<file path="src/rtl/bnn_run_ctrl.sv">
// Run sequencer for the BNN accelerator: streams one image into activation memory, pulses start,
// waits for a fresh done (or times out), reads back the class scores and holds the argmax until taken.
module bnn_run_ctrl #(
   parameter int NUM_PIXELS   = 784,
   parameter int OUT_BASE     = 1024,
   parameter int NUM_CLASSES  = 10,
   parameter int RD_LATENCY   = 2,
   parameter int START_CYCLES = 2,
   parameter int TIMEOUT      = 50000
) (
   input  logic              clk,
   input  logic              rst,
   input  logic              go,
   input  logic              pix_valid,
   input  logic [7:0]        pix_data,
   output logic              pix_ready,
   output logic              bnn_wr_en,
   output logic [10:0]       bnn_wr_addr,
   output logic [7:0]        bnn_wr_data,
   output logic              bnn_start,
   input  logic              bnn_done,
   output logic [10:0]       bnn_rd_addr,
   input  logic signed [7:0] bnn_act_out,
   output logic              res_valid,
   input  logic              res_ready,
   output logic [3:0]        res_class,
   output logic signed [7:0] res_score,
   output logic              res_timeout,
   output logic              busy
);

   typedef enum logic [2:0] {S_IDLE, S_LOAD, S_START, S_WAIT, S_READ, S_RESULT} state_t;

   localparam logic [9:0]  PIX_LAST   = 10'(NUM_PIXELS - 1);
   localparam logic [15:0] ST_LAST    = 16'(START_CYCLES - 1);
   localparam logic [15:0] TO_LAST    = 16'(TIMEOUT - 1);
   localparam logic [15:0] CL_LAST    = 16'(NUM_CLASSES - 1);
   localparam logic [15:0] RD_LAT_C   = 16'(RD_LATENCY);
   localparam logic [15:0] RD_LAST    = 16'(NUM_CLASSES + RD_LATENCY - 1);
   localparam logic [10:0] OUT_BASE_C = 11'(OUT_BASE);

   state_t            state_q, state_d;
   logic [9:0]        pix_cnt_q, pix_cnt_d;
   logic [15:0]       cyc_cnt_q, cyc_cnt_d;
   logic              armed_q, armed_d;
   logic [10:0]       rd_addr_q, rd_addr_d;
   logic [3:0]        best_idx_q, best_idx_d;
   logic signed [7:0] best_score_q, best_score_d;
   logic              timeout_q, timeout_d;
   logic              xfer;
   logic              done_acc;
   logic [3:0]        cap_idx;

   always_ff @(posedge clk) begin
      if (rst) begin
         state_q      <= S_IDLE;
         pix_cnt_q    <= '0;
         cyc_cnt_q    <= '0;
         armed_q      <= 1'b0;
         rd_addr_q    <= '0;
         best_idx_q   <= '0;
         best_score_q <= '0;
         timeout_q    <= 1'b0;
      end else begin
         state_q      <= state_d;
         pix_cnt_q    <= pix_cnt_d;
         cyc_cnt_q    <= cyc_cnt_d;
         armed_q      <= armed_d;
         rd_addr_q    <= rd_addr_d;
         best_idx_q   <= best_idx_d;
         best_score_q <= best_score_d;
         timeout_q    <= timeout_d;
      end
   end

   always_comb begin
      state_d      = state_q;
      pix_cnt_d    = pix_cnt_q;
      cyc_cnt_d    = cyc_cnt_q;
      armed_d      = armed_q;
      rd_addr_d    = rd_addr_q;
      best_idx_d   = best_idx_q;
      best_score_d = best_score_q;
      timeout_d    = timeout_q;

      pix_ready   = (state_q == S_LOAD);
      xfer        = pix_valid & pix_ready;
      bnn_wr_en   = xfer;
      bnn_wr_addr = {1'b0, pix_cnt_q};
      bnn_wr_data = pix_ready ? pix_data : 8'h00;
      bnn_start   = (state_q == S_START);
      bnn_rd_addr = rd_addr_q;
      res_valid   = (state_q == S_RESULT);
      res_class   = best_idx_q;
      res_score   = best_score_q;
      res_timeout = timeout_q;
      busy        = (state_q != S_IDLE);
      // done only counts once it has been seen low in this run, so a level left over from a prior run is ignored
      done_acc    = (state_q == S_WAIT) && armed_q && bnn_done;
      cap_idx     = 4'(cyc_cnt_q - RD_LAT_C);

      case (state_q)
         S_IDLE: begin
            if (go) begin
               state_d   = S_LOAD;
               pix_cnt_d = '0;
               timeout_d = 1'b0;
            end
         end
         S_LOAD: begin
            if (xfer) begin
               if (pix_cnt_q == PIX_LAST) begin
                  state_d   = S_START;
                  cyc_cnt_d = '0;
                  armed_d   = 1'b0;
               end else begin
                  pix_cnt_d = pix_cnt_q + 10'd1;
               end
            end
         end
         S_START: begin
            if (cyc_cnt_q == ST_LAST) begin
               state_d   = S_WAIT;
               cyc_cnt_d = '0;
               armed_d   = !bnn_done;
            end else begin
               cyc_cnt_d = cyc_cnt_q + 16'd1;
            end
         end
         S_WAIT: begin
            if (done_acc) begin
               state_d   = S_READ;
               cyc_cnt_d = '0;
               rd_addr_d = OUT_BASE_C;
            end else if (cyc_cnt_q == TO_LAST) begin
               state_d      = S_RESULT;
               timeout_d    = 1'b1;
               best_idx_d   = 4'hF;
               best_score_d = 8'sd0;
            end else begin
               cyc_cnt_d = cyc_cnt_q + 16'd1;
               if (!bnn_done) armed_d = 1'b1;
            end
         end
         S_READ: begin
            // address issue and capture overlap: capture trails issue by RD_LATENCY cycles
            cyc_cnt_d = cyc_cnt_q + 16'd1;
            if (cyc_cnt_q < CL_LAST) rd_addr_d = rd_addr_q + 11'd1;
            if (cyc_cnt_q >= RD_LAT_C) begin
               if ((cap_idx == 4'd0) || (bnn_act_out > best_score_q)) begin
                  best_idx_d   = cap_idx;
                  best_score_d = bnn_act_out;
               end
            end
            if (cyc_cnt_q == RD_LAST) begin
               state_d   = S_RESULT;
               cyc_cnt_d = '0;
            end
         end
         S_RESULT: begin
            if (res_ready) state_d = S_IDLE;
         end
         default: state_d = S_IDLE;
      endcase
   end

endmodule

</file>
<file path="config.mk">
export PLATFORM = ihp-sg13g2
export DESIGN_NAME = bnn_run_ctrl
export DESIGN_NICKNAME = d
export VERILOG_FILES = /design/src/rtl/bnn_run_ctrl.sv
export SDC_FILE = /design/constraint.sdc
export NUM_CORES = 1
export LEC_CHECK = 0
export ABC_AREA = 1
export BUFFER_PORTS_ARGS = -buffer_cell sg13g2_buf_2
export CAP_MARGIN = 30
export CORE_MARGIN = 17
export CORE_UTILIZATION = 55
export DETAILED_ROUTE_END_ITERATION = 10
export PLACE_DENSITY_LB_ADDON = 0.1
export SLEW_MARGIN = 20
export SYNTH_ARGS = -nofsm -noshare
export SYNTH_HDL_FRONTEND = slang
export SYNTH_SLANG_ARGS = --single-unit
export TNS_END_PERCENT = 30
</file>
<file path="constraint.sdc">
create_clock -name clk -period 2.7 [get_ports clk]
set_input_delay 0.675 -clock clk [delete_from_list [all_inputs] [get_ports clk]]
set_output_delay 0.675 -clock clk [all_outputs]
set_load 0.01 [all_outputs]
</file>
==> results of run 1 <==
worst max-delay path, stage by stage, from the launching register on:
cell and delay, ps:
dfrbpq_1 240, inv_8 40, nand2_2 50, nor2_1 200
inv_1 180, buf_1 160, nor2b_1 80, buf_2 100
power by group through the flow:
stage               clock (W)  sequential, W  combinational [W]
CTS                  0.000303        0.00119           0.000520
global placement            0        0.00120           0.000507
finish               0.000295        0.00118           0.000520
detailed placement          0        0.00120           0.000518
floorplan                   0        0.00120           0.000363
global route         0.000334        0.00119           0.000579
flip-flops by register name, indices dropped and copies added (netlist names):
| register | cells |
|---|---|
| res_class | 4 |
| res_timeout | 1 |
| armed_q | 1 |
| pix_cnt_q | 10 |
| res_score | 8 |
| state_q | 3 |
| cyc_cnt_q | 16 |
| bnn_rd_addr | 11 |
metrics by stage:
step,setup WS [ps],cell area [µm²],hold slack (ps),utilization
CTS,728,7030,318,0.696
floorplan,1020,6270,288,-
finish,730,7030,319,0.696
detailed placement,590,6890,301,0.682
global route,596,7030,339,0.696
global placement,666,6890,297,0.682
cells by family (layout without fill, tap and decap cells):
kind of cell	Yosys count	in the layout	share of synthesized area
DFF	54	54	0.449
xor gates and xnor gates	2	2	0.00493
and+or+nand+nor	267	267	0.395
other	2	55	0.00247
AOI/OAI and AO/OA	43	43	0.0699
buffers and inverters	72	154	0.0786
cell usage in the layout, fill, tap and decap left out:
cell      count
nand2_1      68
tiehi        54
nor2b_2       3
nor3_2        4
and2_1        2
nand4_1       4
nand2b_1     12
a21oi_1      22
a221oi_1      1
o21ai_1      13
inv_8         2
inv_2         2
nand2b_2      1
tielo         1
inv_4         1
nor2b_1      32
inv_1        60
and3_1        2
nor4_1        3
nand3b_1      2
nand3_1      22
dfrbpq_1     54
xnor2_1       2
nor2_1       60
buf_4         9
nor2_2        6
a21oi_2       1
a22oi_1       6
nor4_2        2
nand2_2      13
buf_1        12
nor3_1       31
buf_2        68
worst paths after layout:
| kind | from | endpoint | slack (ps) | cells past startpoint |
|---|---|---|---|---|
| worst max-delay path | state_q[2]$_SDFFE_PP0P_ | bnn_wr_data[1] | 730 | 7 |
| worst min-delay path | pix_cnt_q[9]$_SDFFE_PP0P_ | pix_cnt_q[9]$_SDFFE_PP0P_ | 320 | 1 |
| worst max register to register | state_q[2]$_SDFFE_PP0P_ | cyc_cnt_q[15]$_SDFFE_PP0P_ | 940 | 14 |
| worst min register to register | pix_cnt_q[9]$_SDFFE_PP0P_ | pix_cnt_q[9]$_SDFFE_PP0P_ | 320 | 1 |
layout make-up:
cell class | instances | area [µm²]
Clock buffer | 9 | 131
Sequential cell | 54 | 2650
Multi-Input combinational cell | 312 | 2760
Inverter | 63 | 377
Tie cell | 55 | 399
Clock inverter | 2 | 10.9
Fill cell | 565 | 3060
Timing Repair Buffer | 80 | 704
routing by layer:
metal	vias to the layer above	global-route usage	wire, µm	part of all wire
Metal3	59	0.118	4470	0.41
Metal1	1658	-	-	-
Metal2	1294	0.216	6200	0.56
Metal5	-	0	11	0.0010
Metal4	2	0	347	0.031
==> flow_summary.json, run 1 <==
{
  "outcome": "complete, no violations",
  "synth_cell_types": 33,
  "finalWorstPathRequiredPeriod_ps": 1970,
  "p_comb_frac": 0.260,
  "synth_ff_type": "dfrbpq_1",
  "cts_setup_buffers": 0,
  "rsz0062_at_grt": "no",
  "finalCritPeriodShare": 0.730,
  "critPathMaxFanout": 8,
  "drt-pass1-iter-count": 4,
  "switchingPower_w": 0.000529,
  "initial_core_util": 0.583,
  "grt_overflow": 0,
  "via_per_inst": 5.24,
  "tightest_slew_ps": 380,
  "dieArea_mm2": 0.0189,
  "cts_buffer_depth": 2,
  "min_path_type": "flip-flop to flip-flop",
  "ctsResizeCount": 0,
  "drive_gt1_frac": 0.195,
  "route.detailed.drc": 0,
  "grt_max_degree": 9,
  "peakVddDrop_uv": 4550,
  "grtUsageTotal": 0.0806,
  "drt_iter0_markers": 171,
  "cts_buffers": 9,
  "syn_inst": 440,
  "worstSetupStartpointType": "flip-flop",
  "powerDensity_mw_per_mm2": 285,
  "clkLatencyLatePin_ps": 230,
  "fin_setup_tns_ps": 0,
  "dr_total_vias": 3013,
  "total_power_w": 0.00200,
  "hold_viol_final": 0,
  "antenna_left": 0,
  "finClkSkew_ps": 2.52,
  "critPathCaptureType": "output pin",
  "ios": 70,
  "max_freq_mhz": 508,
  "yosys_warnings": 1,
  "yosysTopAreaCell": "dfrbpq_1",
  "routed_wl_um": 11000,
  "synth_area_leaders": "dfrbpq_1 45%, nand2_1 8.4%, nor2_1 7.4%, inv_1 5.4%, nor2b_1 4.9%",
  "htreeDepth": 3,
  "cts_tree": "built",
  "wl_per_cell_um": 19.2,
  "setup_viol": 0,
  "dieWidth_um": 137,
  "core_region_area_mm2": 0.0101,
  "area_delta_synth_final_pct": 19.5,
  "clkPwrFrac": 0.148,
  "hpwl_um": 9140,
  "p_int_w": 0.00147,
  "antennaDiodeCount": 0,
  "crit_arrival_ps": 1290,
  "antenna_found_initial": 0,
  "switching_share": 0.265,
  "yosysTopAreaCellShare": 0.449,
  "place.gp.congestion": 0.518,
  "rows": 26,
  "power.leakage_nw": 212,
  "path_class": "flip-flop to output pin",
  "fin_cells": 575,
  "finalMaxSlewViolations": 0,
  "drv_fanout": 0,
  "nets": 597,
  "drv_cap": 0,
  "grt_pass1_wl_um": 17900,
  "netlist_top_cells_count": "68 x nand2_1, 60 x nor2_1, 58 x inv_1",
  "synth_seq_area_share": 0.449,
  "dp_cells": 564,
  "die_h_um": 137,
  "path_clk_slew_ps": 50,
  "hold_buffers": 0,
  "synth_seq_cells": 54,
  "cts.sinks": 54,
  "numPortBuffers": 68,
  "netlist_area_mm2": 0.00589,
  "slew-limit-headroom": 0.848,
  "avgSynthCellArea_um2": 13.4,
  "clockRootBuffer": "buf_4",
  "grt_pass1_vias": 3055,
  "required_ps": 2030,
  "seqPwrFrac": 0.592,
  "yosysMostFrequentCell": "nand2_1",
  "nWellTaps": 0
}
Power figures use the tool's default switching activity.
==> run 2: changes to the inputs <==
--- a/config.mk
+++ b/config.mk
@@ -5,7 +5,7 @@
 export SDC_FILE = /design/constraint.sdc
 export NUM_CORES = 1
 export LEC_CHECK = 0
-export ABC_AREA = 1
+export ABC_AREA = 0
 export BUFFER_PORTS_ARGS = -buffer_cell sg13g2_buf_2
 export CAP_MARGIN = 30
 export CORE_MARGIN = 17
==> constraint.sdc (replaced) <==
create_clock -name clk -period 2 [get_ports clk]
set_input_delay 0.5 -clock clk [delete_from_list [all_inputs] [get_ports clk]]
set_output_delay 0.5 -clock clk [all_outputs]
set_load 0.01 [all_outputs]
==> run 2 against run 1 <==
Net effect: first-iteration DRC count rose by 50%; synthesized cell count fell by 9.1%; largest power group unchanged; clock skew rose by 2.9 ps.
==> flow_summary.json, run 2 <==
{
  "seqCellArea_mm2": 0.00265,
  "slew-limit-headroom": 0.809,
  "initial_core_util": 0.567,
  "min_path_type": "flip-flop to flip-flop",
  "required_ps": 1500,
  "synth_area_leaders": "dfrbpq_1 44%, nor2_1 6.3%, xnor2_1 5.3%, and2_1 4.4%, mux2_1 3.9%",
  "ios": 70,
  "antenna_left": 0,
  "outcome": "complete, no violations",
  "dr_total_vias": 3041,
  "grt_max_degree": 9,
  "netlist_top_cells_count": "54 x dfrbpq_1, 52 x nor2_1, 29 x and2_1",
  "largest_reg_flops": 16,
  "route.detailed.drc": 0,
  "cts_tree": "built",
  "grt_pass1_wl_um": 19300,
  "antenna_found_initial": 0,
  "cts_buffer_depth": 2,
  "nWellTaps": 0,
  "cts.sinks": 54,
  "finalCritPeriodShare": 0.885,
  "drt_iter0_markers": 257,
  "area_delta_synth_final_pct": 19.8,
  "yosysTopAreaCell": "dfrbpq_1",
  "crit_arrival_ps": 1270,
  "critPathCaptureType": "output pin",
  "fin_setup_tns_ps": 0,
  "avgSynthCellArea_um2": 15.0,
  "via_per_inst": 5.63,
  "reg2regPathDepth": 6,
  "antennaDiodeCount": 0,
  "rsz0062_at_grt": "no",
  "holdPathStages": 2,
  "dieArea_mm2": 0.0192,
  "yosysTopAreaCellShare": 0.441,
  "htreeDepth": 3,
  "path_clk_slew_ps": 50,
  "die_h_um": 138,
  "grt_pass1_vias": 3066,
  "dieWidth_um": 138,
  "finClkSkew_ps": 5.43,
  "drv_cap": 0,
  "regMostFlops": "cyc_cnt_q",
  "synth_seq_cells": 54,
  "place.gp.congestion": 0.545,
  "yosys_warnings": 1,
  "nets": 562,
  "clockRootBuffer": "buf_4",
  "power.leakage_nw": 234,
  "max_freq_mhz": 565,
  "dpl_cell_area_mm2": 0.00704,
  "design_area_mm2": 0.00719,
  "rows": 27,
  "grt_overflow": 0,
  "cts_setup_buffers": 0,
  "setup_viol": 0,
  "drive_gt1_frac": 0.157,
  "syn_inst": 400,
  "finalMaxSlewViolations": 0,
  "peakVddDrop_uv": 5960,
  "clkLatencyLatePin_ps": 230,
  "netlist_area_mm2": 0.00600,
  "synth_seq_area_share": 0.441,
  "fillers": 571,
  "powerDensity_mw_per_mm2": 342,
  "layout_common_cells": "69 x buf_2, 54 x dfrbpq_1, 54 x tiehi",
  "synth_cell_types": 35,
  "numPortBuffers": 68,
  "cts_buffers": 9,
  "hold_viol_final": 0,
  "critPathMaxFanout": 8,
  "core_region_area_mm2": 0.0106,
  "routed_wl_um": 11600,
  "final_common_cell": "buf_2",
  "grtUsageTotal": 0.0865,
  "multi_input_area_mm2": 0.00307,
  "drv_fanout": 0,
  "wl_per_cell_um": 21.5,
  "yosysMostFrequentCell": "dfrbpq_1",
  "tightest_slew_ps": 480,
  "finalWorstPathRequiredPeriod_ps": 1770,
  "drt-pass1-iter-count": 4,
  "holdWs_ps": 322,
  "worstSetupStartpointType": "flip-flop",
  "synth_ff_type": "dfrbpq_1",
  "hpwl_um": 9420,
  "path_class": "flip-flop to output pin"
}
run 2: repair_timing:
action	4_1_cts	5_1_grt
resized for setup	0	1
endpoints found under the setup margin	0	5
hold buffers	0	0
run 2: path summary, 6_finish.rpt:
path / start / endpoint / slack, ps
setup reg to reg: pix_cnt_q[0]$_SDFFE_PP0P_ / cyc_cnt_q[15]$_SDFFE_PP0P_ / 300
hold / removal: res_timeout$_SDFFE_PP0P_ / res_timeout$_SDFFE_PP0P_ / 320
setup / recovery: state_q[0]$_SDFFE_PP0P_ / bnn_wr_data[5] / 230
hold reg to reg: res_timeout$_SDFFE_PP0P_ / res_timeout$_SDFFE_PP0P_ / 320
run 2: worst max-delay path, stage by stage (launching register included):
cell      delay [ps]
dfrbpq_1         270
nor2b_1          160
nor2b_2          210
buf_1            190
and2_1           130
buf_2             90
run 2: area by class of cell:
cell class	instances	area share
tie	55	0.0555
timing repair buffer	94	0.112
inverter	23	0.0174
clock buffer	9	0.0182
clock inverter	2	0.00151
multi-input combinational	303	0.427
sequential	54	0.368
run 2: kinds of logic after synthesis:
family	Yosys count	share of synthesized area
buffers and inverters	41	0.0454
muxes	13	0.0393
other	2	0.00242
and+or+nand+nor	218	0.329
AOI/OAI and AO/OA	47	0.0820
DFF	54	0.441
xor gates and xnor gates	25	0.0605
run 2: per-stage QoR:
stage                     worst slack, ps  std cells  power [W]  utilization
after global placement                206        529    0.00206        0.665
final                                 231        540    0.00246        0.679
after detailed placement              171        529    0.00207        0.665
after CTS                             118        540    0.00247        0.679
after global routing                  101        540    0.00258        0.679
after floorplan                       458        453    0.00191            -
run 2: metal layers:
metal / up-vias / global-route usage / routed length, µm
Metal5: - / 0 / 28
Metal4: 2 / 0.000486 / 477
Metal3: 81 / 0.121 / 4910
Metal2: 1323 / 0.240 / 6180
Metal1: 1635 / - / -
run 2: power by group:
group	total [W]	switching [W]	internal [W]
sequential	0.00154	0.0000321	0.00150
clock	0.000398	0.000229	0.000169
combinational	0.000524	0.000314	0.000210
==> run 3: changes to the inputs <==
==> constraint.sdc (replaced) <==
create_clock -name clk -period 2 [get_ports clk]
set_input_delay 0.2 -clock clk [delete_from_list [all_inputs] [get_ports clk]]
set_output_delay 0.2 -clock clk [all_outputs]
set_load 0.01 [all_outputs]
==> run 3 against run 2 <==
Net effect: critical path depth grew 1; routed wire length shrank 1.1%; flip-flop and latch count is the same; clock skew grew 5.7 ps; clock power grew 3%; global-route usage shrank 0.20 points.
==> flow_summary.json, run 3 (synthesis results as in run 2) <==
{
  "critPathCaptureType": "flip-flop",
  "finalWorstPathRequiredPeriod_ps": 1750,
  "hpwl_um": 9190,
  "ios": 70,
  "dieArea_mm2": 0.0192,
  "design_area_mm2": 0.00717,
  "nets": 560,
  "layout_common_cells": "68 x buf_2, 54 x dfrbpq_1, 54 x tiehi",
  "setup_viol": 0,
  "hold_viol_final": 0,
  "htreeDepth": 3,
  "drv_cap": 0,
  "p_int_w": 0.00188,
  "path_class": "flip-flop to flip-flop",
  "regToRegSetupSlack_ps": 250,
  "cts_buffers": 9,
  "power.leakage_nw": 241,
  "min_path_type": "primary input to flip-flop",
  "grt_overflow": 0,
  "finClkSkew_ps": 11.2,
  "via_per_inst": 5.68,
  "die_h_um": 138,
  "drt_iter0_markers": 171,
  "nWellTaps": 0,
  "antenna_found_initial": 0,
  "worstSetupStartpointType": "flip-flop",
  "fin_setup_tns_ps": 0,
  "cts_buffer_depth": 2,
  "tightest_slew_ps": 483,
  "path_clk_slew_ps": 60,
  "cp_slowest_cell": "nor4_1",
  "drv_fanout": 0,
  "ctsResizeCount": 0,
  "hold_buffers": 0,
  "drt-pass1-iter-count": 4,
  "initial_core_util": 0.567,
  "drive_gt1_frac": 0.154,
  "max_freq_mhz": 571,
  "p_comb_frac": 0.210,
  "cpPeakStageDelay_ps": 400,
  "cts_setup_buffers": 0,
  "final_common_cell": "buf_2",
  "clkLatencyLatePin_ps": 240,
  "cts.sinks": 54,
  "crit_arrival_ps": 1860,
  "dieWidth_um": 138,
  "seqPwrFrac": 0.624,
  "grtUsageTotal": 0.0845,
  "numPortBuffers": 68,
  "antenna_left": 0,
  "cp_cell_sequence": "nand4_1, nor3_1, a221oi_1, nor4_1, a21o_1, a21oi_1",
  "slew-limit-headroom": 0.807,
  "grt_pass1_vias": 3119,
  "largest_reg_flops": 16,
  "grt_pass1_wl_um": 19000,
  "antennaDiodeCount": 0,
  "switchingPower_w": 0.000584,
  "clockRootBuffer": "buf_4",
  "dpl_cell_area_mm2": 0.00703,
  "cts_tree": "built",
  "area_delta_synth_final_pct": 19.5,
  "routed_wl_um": 11500,
  "regMostFlops": "cyc_cnt_q",
  "core_region_area_mm2": 0.0106,
  "dr_total_vias": 3054,
  "critPathMaxFanout": 7,
  "grt_max_degree": 9,
  "total_power_w": 0.00246,
  "finalCritPeriodShare": 0.875,
  "required_ps": 2110,
  "powerDensity_mw_per_mm2": 344,
  "rsz0062_at_grt": "no",
  "outcome": "complete, no violations",
  "switching_share": 0.237,
  "finalMaxSlewViolations": 0,
  "place.gp.congestion": 0.545,
  "rows": 27,
  "route.detailed.drc": 0,
  "wl_per_cell_um": 21.3,
  "clkPwrFrac": 0.166,
  "peakVddDrop_uv": 3990
}
## run 3: final timing paths
| path | start | to | cells past startpoint |
|---|---|---|---|
| max reg2reg | pix_cnt_q[0]$_SDFFE_PP0P_ | cyc_cnt_q[15]$_SDFFE_PP0P_ | 6 |
| min reg2reg | res_timeout$_SDFFE_PP0P_ | res_timeout$_SDFFE_PP0P_ | 2 |
| max | pix_cnt_q[0]$_SDFFE_PP0P_ | cyc_cnt_q[15]$_SDFFE_PP0P_ | 6 |
| min | rst | bnn_rd_addr[0]$_SDFFE_PP0P_ | 2 |
## run 3: area by class of cell
cell class,instances,area (µm²)
inverter,23,125
timing repair buffer,92,791
tie,55,399
multi-input combinational,303,3060
clock inverter,2,10.9
clock buffer,9,131
sequential,54,2650
fill,547,3410
## run 3: routing by layer
| layer | vias to the layer above | track usage | wire, µm |
|---|---|---|---|
| Metal2 | 1348 | 0.228 | 6200 |
| Metal3 | 79 | 0.123 | 4890 |
| Metal4 | 2 | 0 | 346 |
| Metal1 | 1625 | - | - |
| Metal5 | - | 0 | 17 |
## run 3: through the flow
| stage | setup slack (ps) | util | hold WS, ps | instances |
|---|---|---|---|---|
| 2_1_floorplan | 616 | - | 312 | 453 |
| 5_1_grt | 74.1 | 0.677 | 145 | 538 |
| 3_5_place_dp | 354 | 0.664 | 308 | 527 |
| 3_3_place_gp | 377 | 0.664 | 313 | 527 |
| 6_report | 249 | 0.677 | 149 | 538 |
| 4_1_cts | 264 | 0.677 | 145 | 538 |
## run 3: power by group through the flow
stage | Sequential, W | Combinational [W] | Clock [W]
final | 0.00154 | 0.000518 | 0.000409
after detailed placement | 0.00156 | 0.000512 | 0
after global routing | 0.00154 | 0.000575 | 0.000458
after global placement | 0.00156 | 0.000504 | 0
after CTS | 0.00154 | 0.000514 | 0.000420
after floorplan | 0.00154 | 0.000369 | 0
## run 3: critical path: cells and delay by family (launching register included)
| kind | cells | cell delay [ps] |
|---|---|---|
| flip-flops | 1 | 240 |
| AND/OR/NAND/NOR | 3 | 880 |
| AO/OA/AOI/OAI | 3 | 520 |
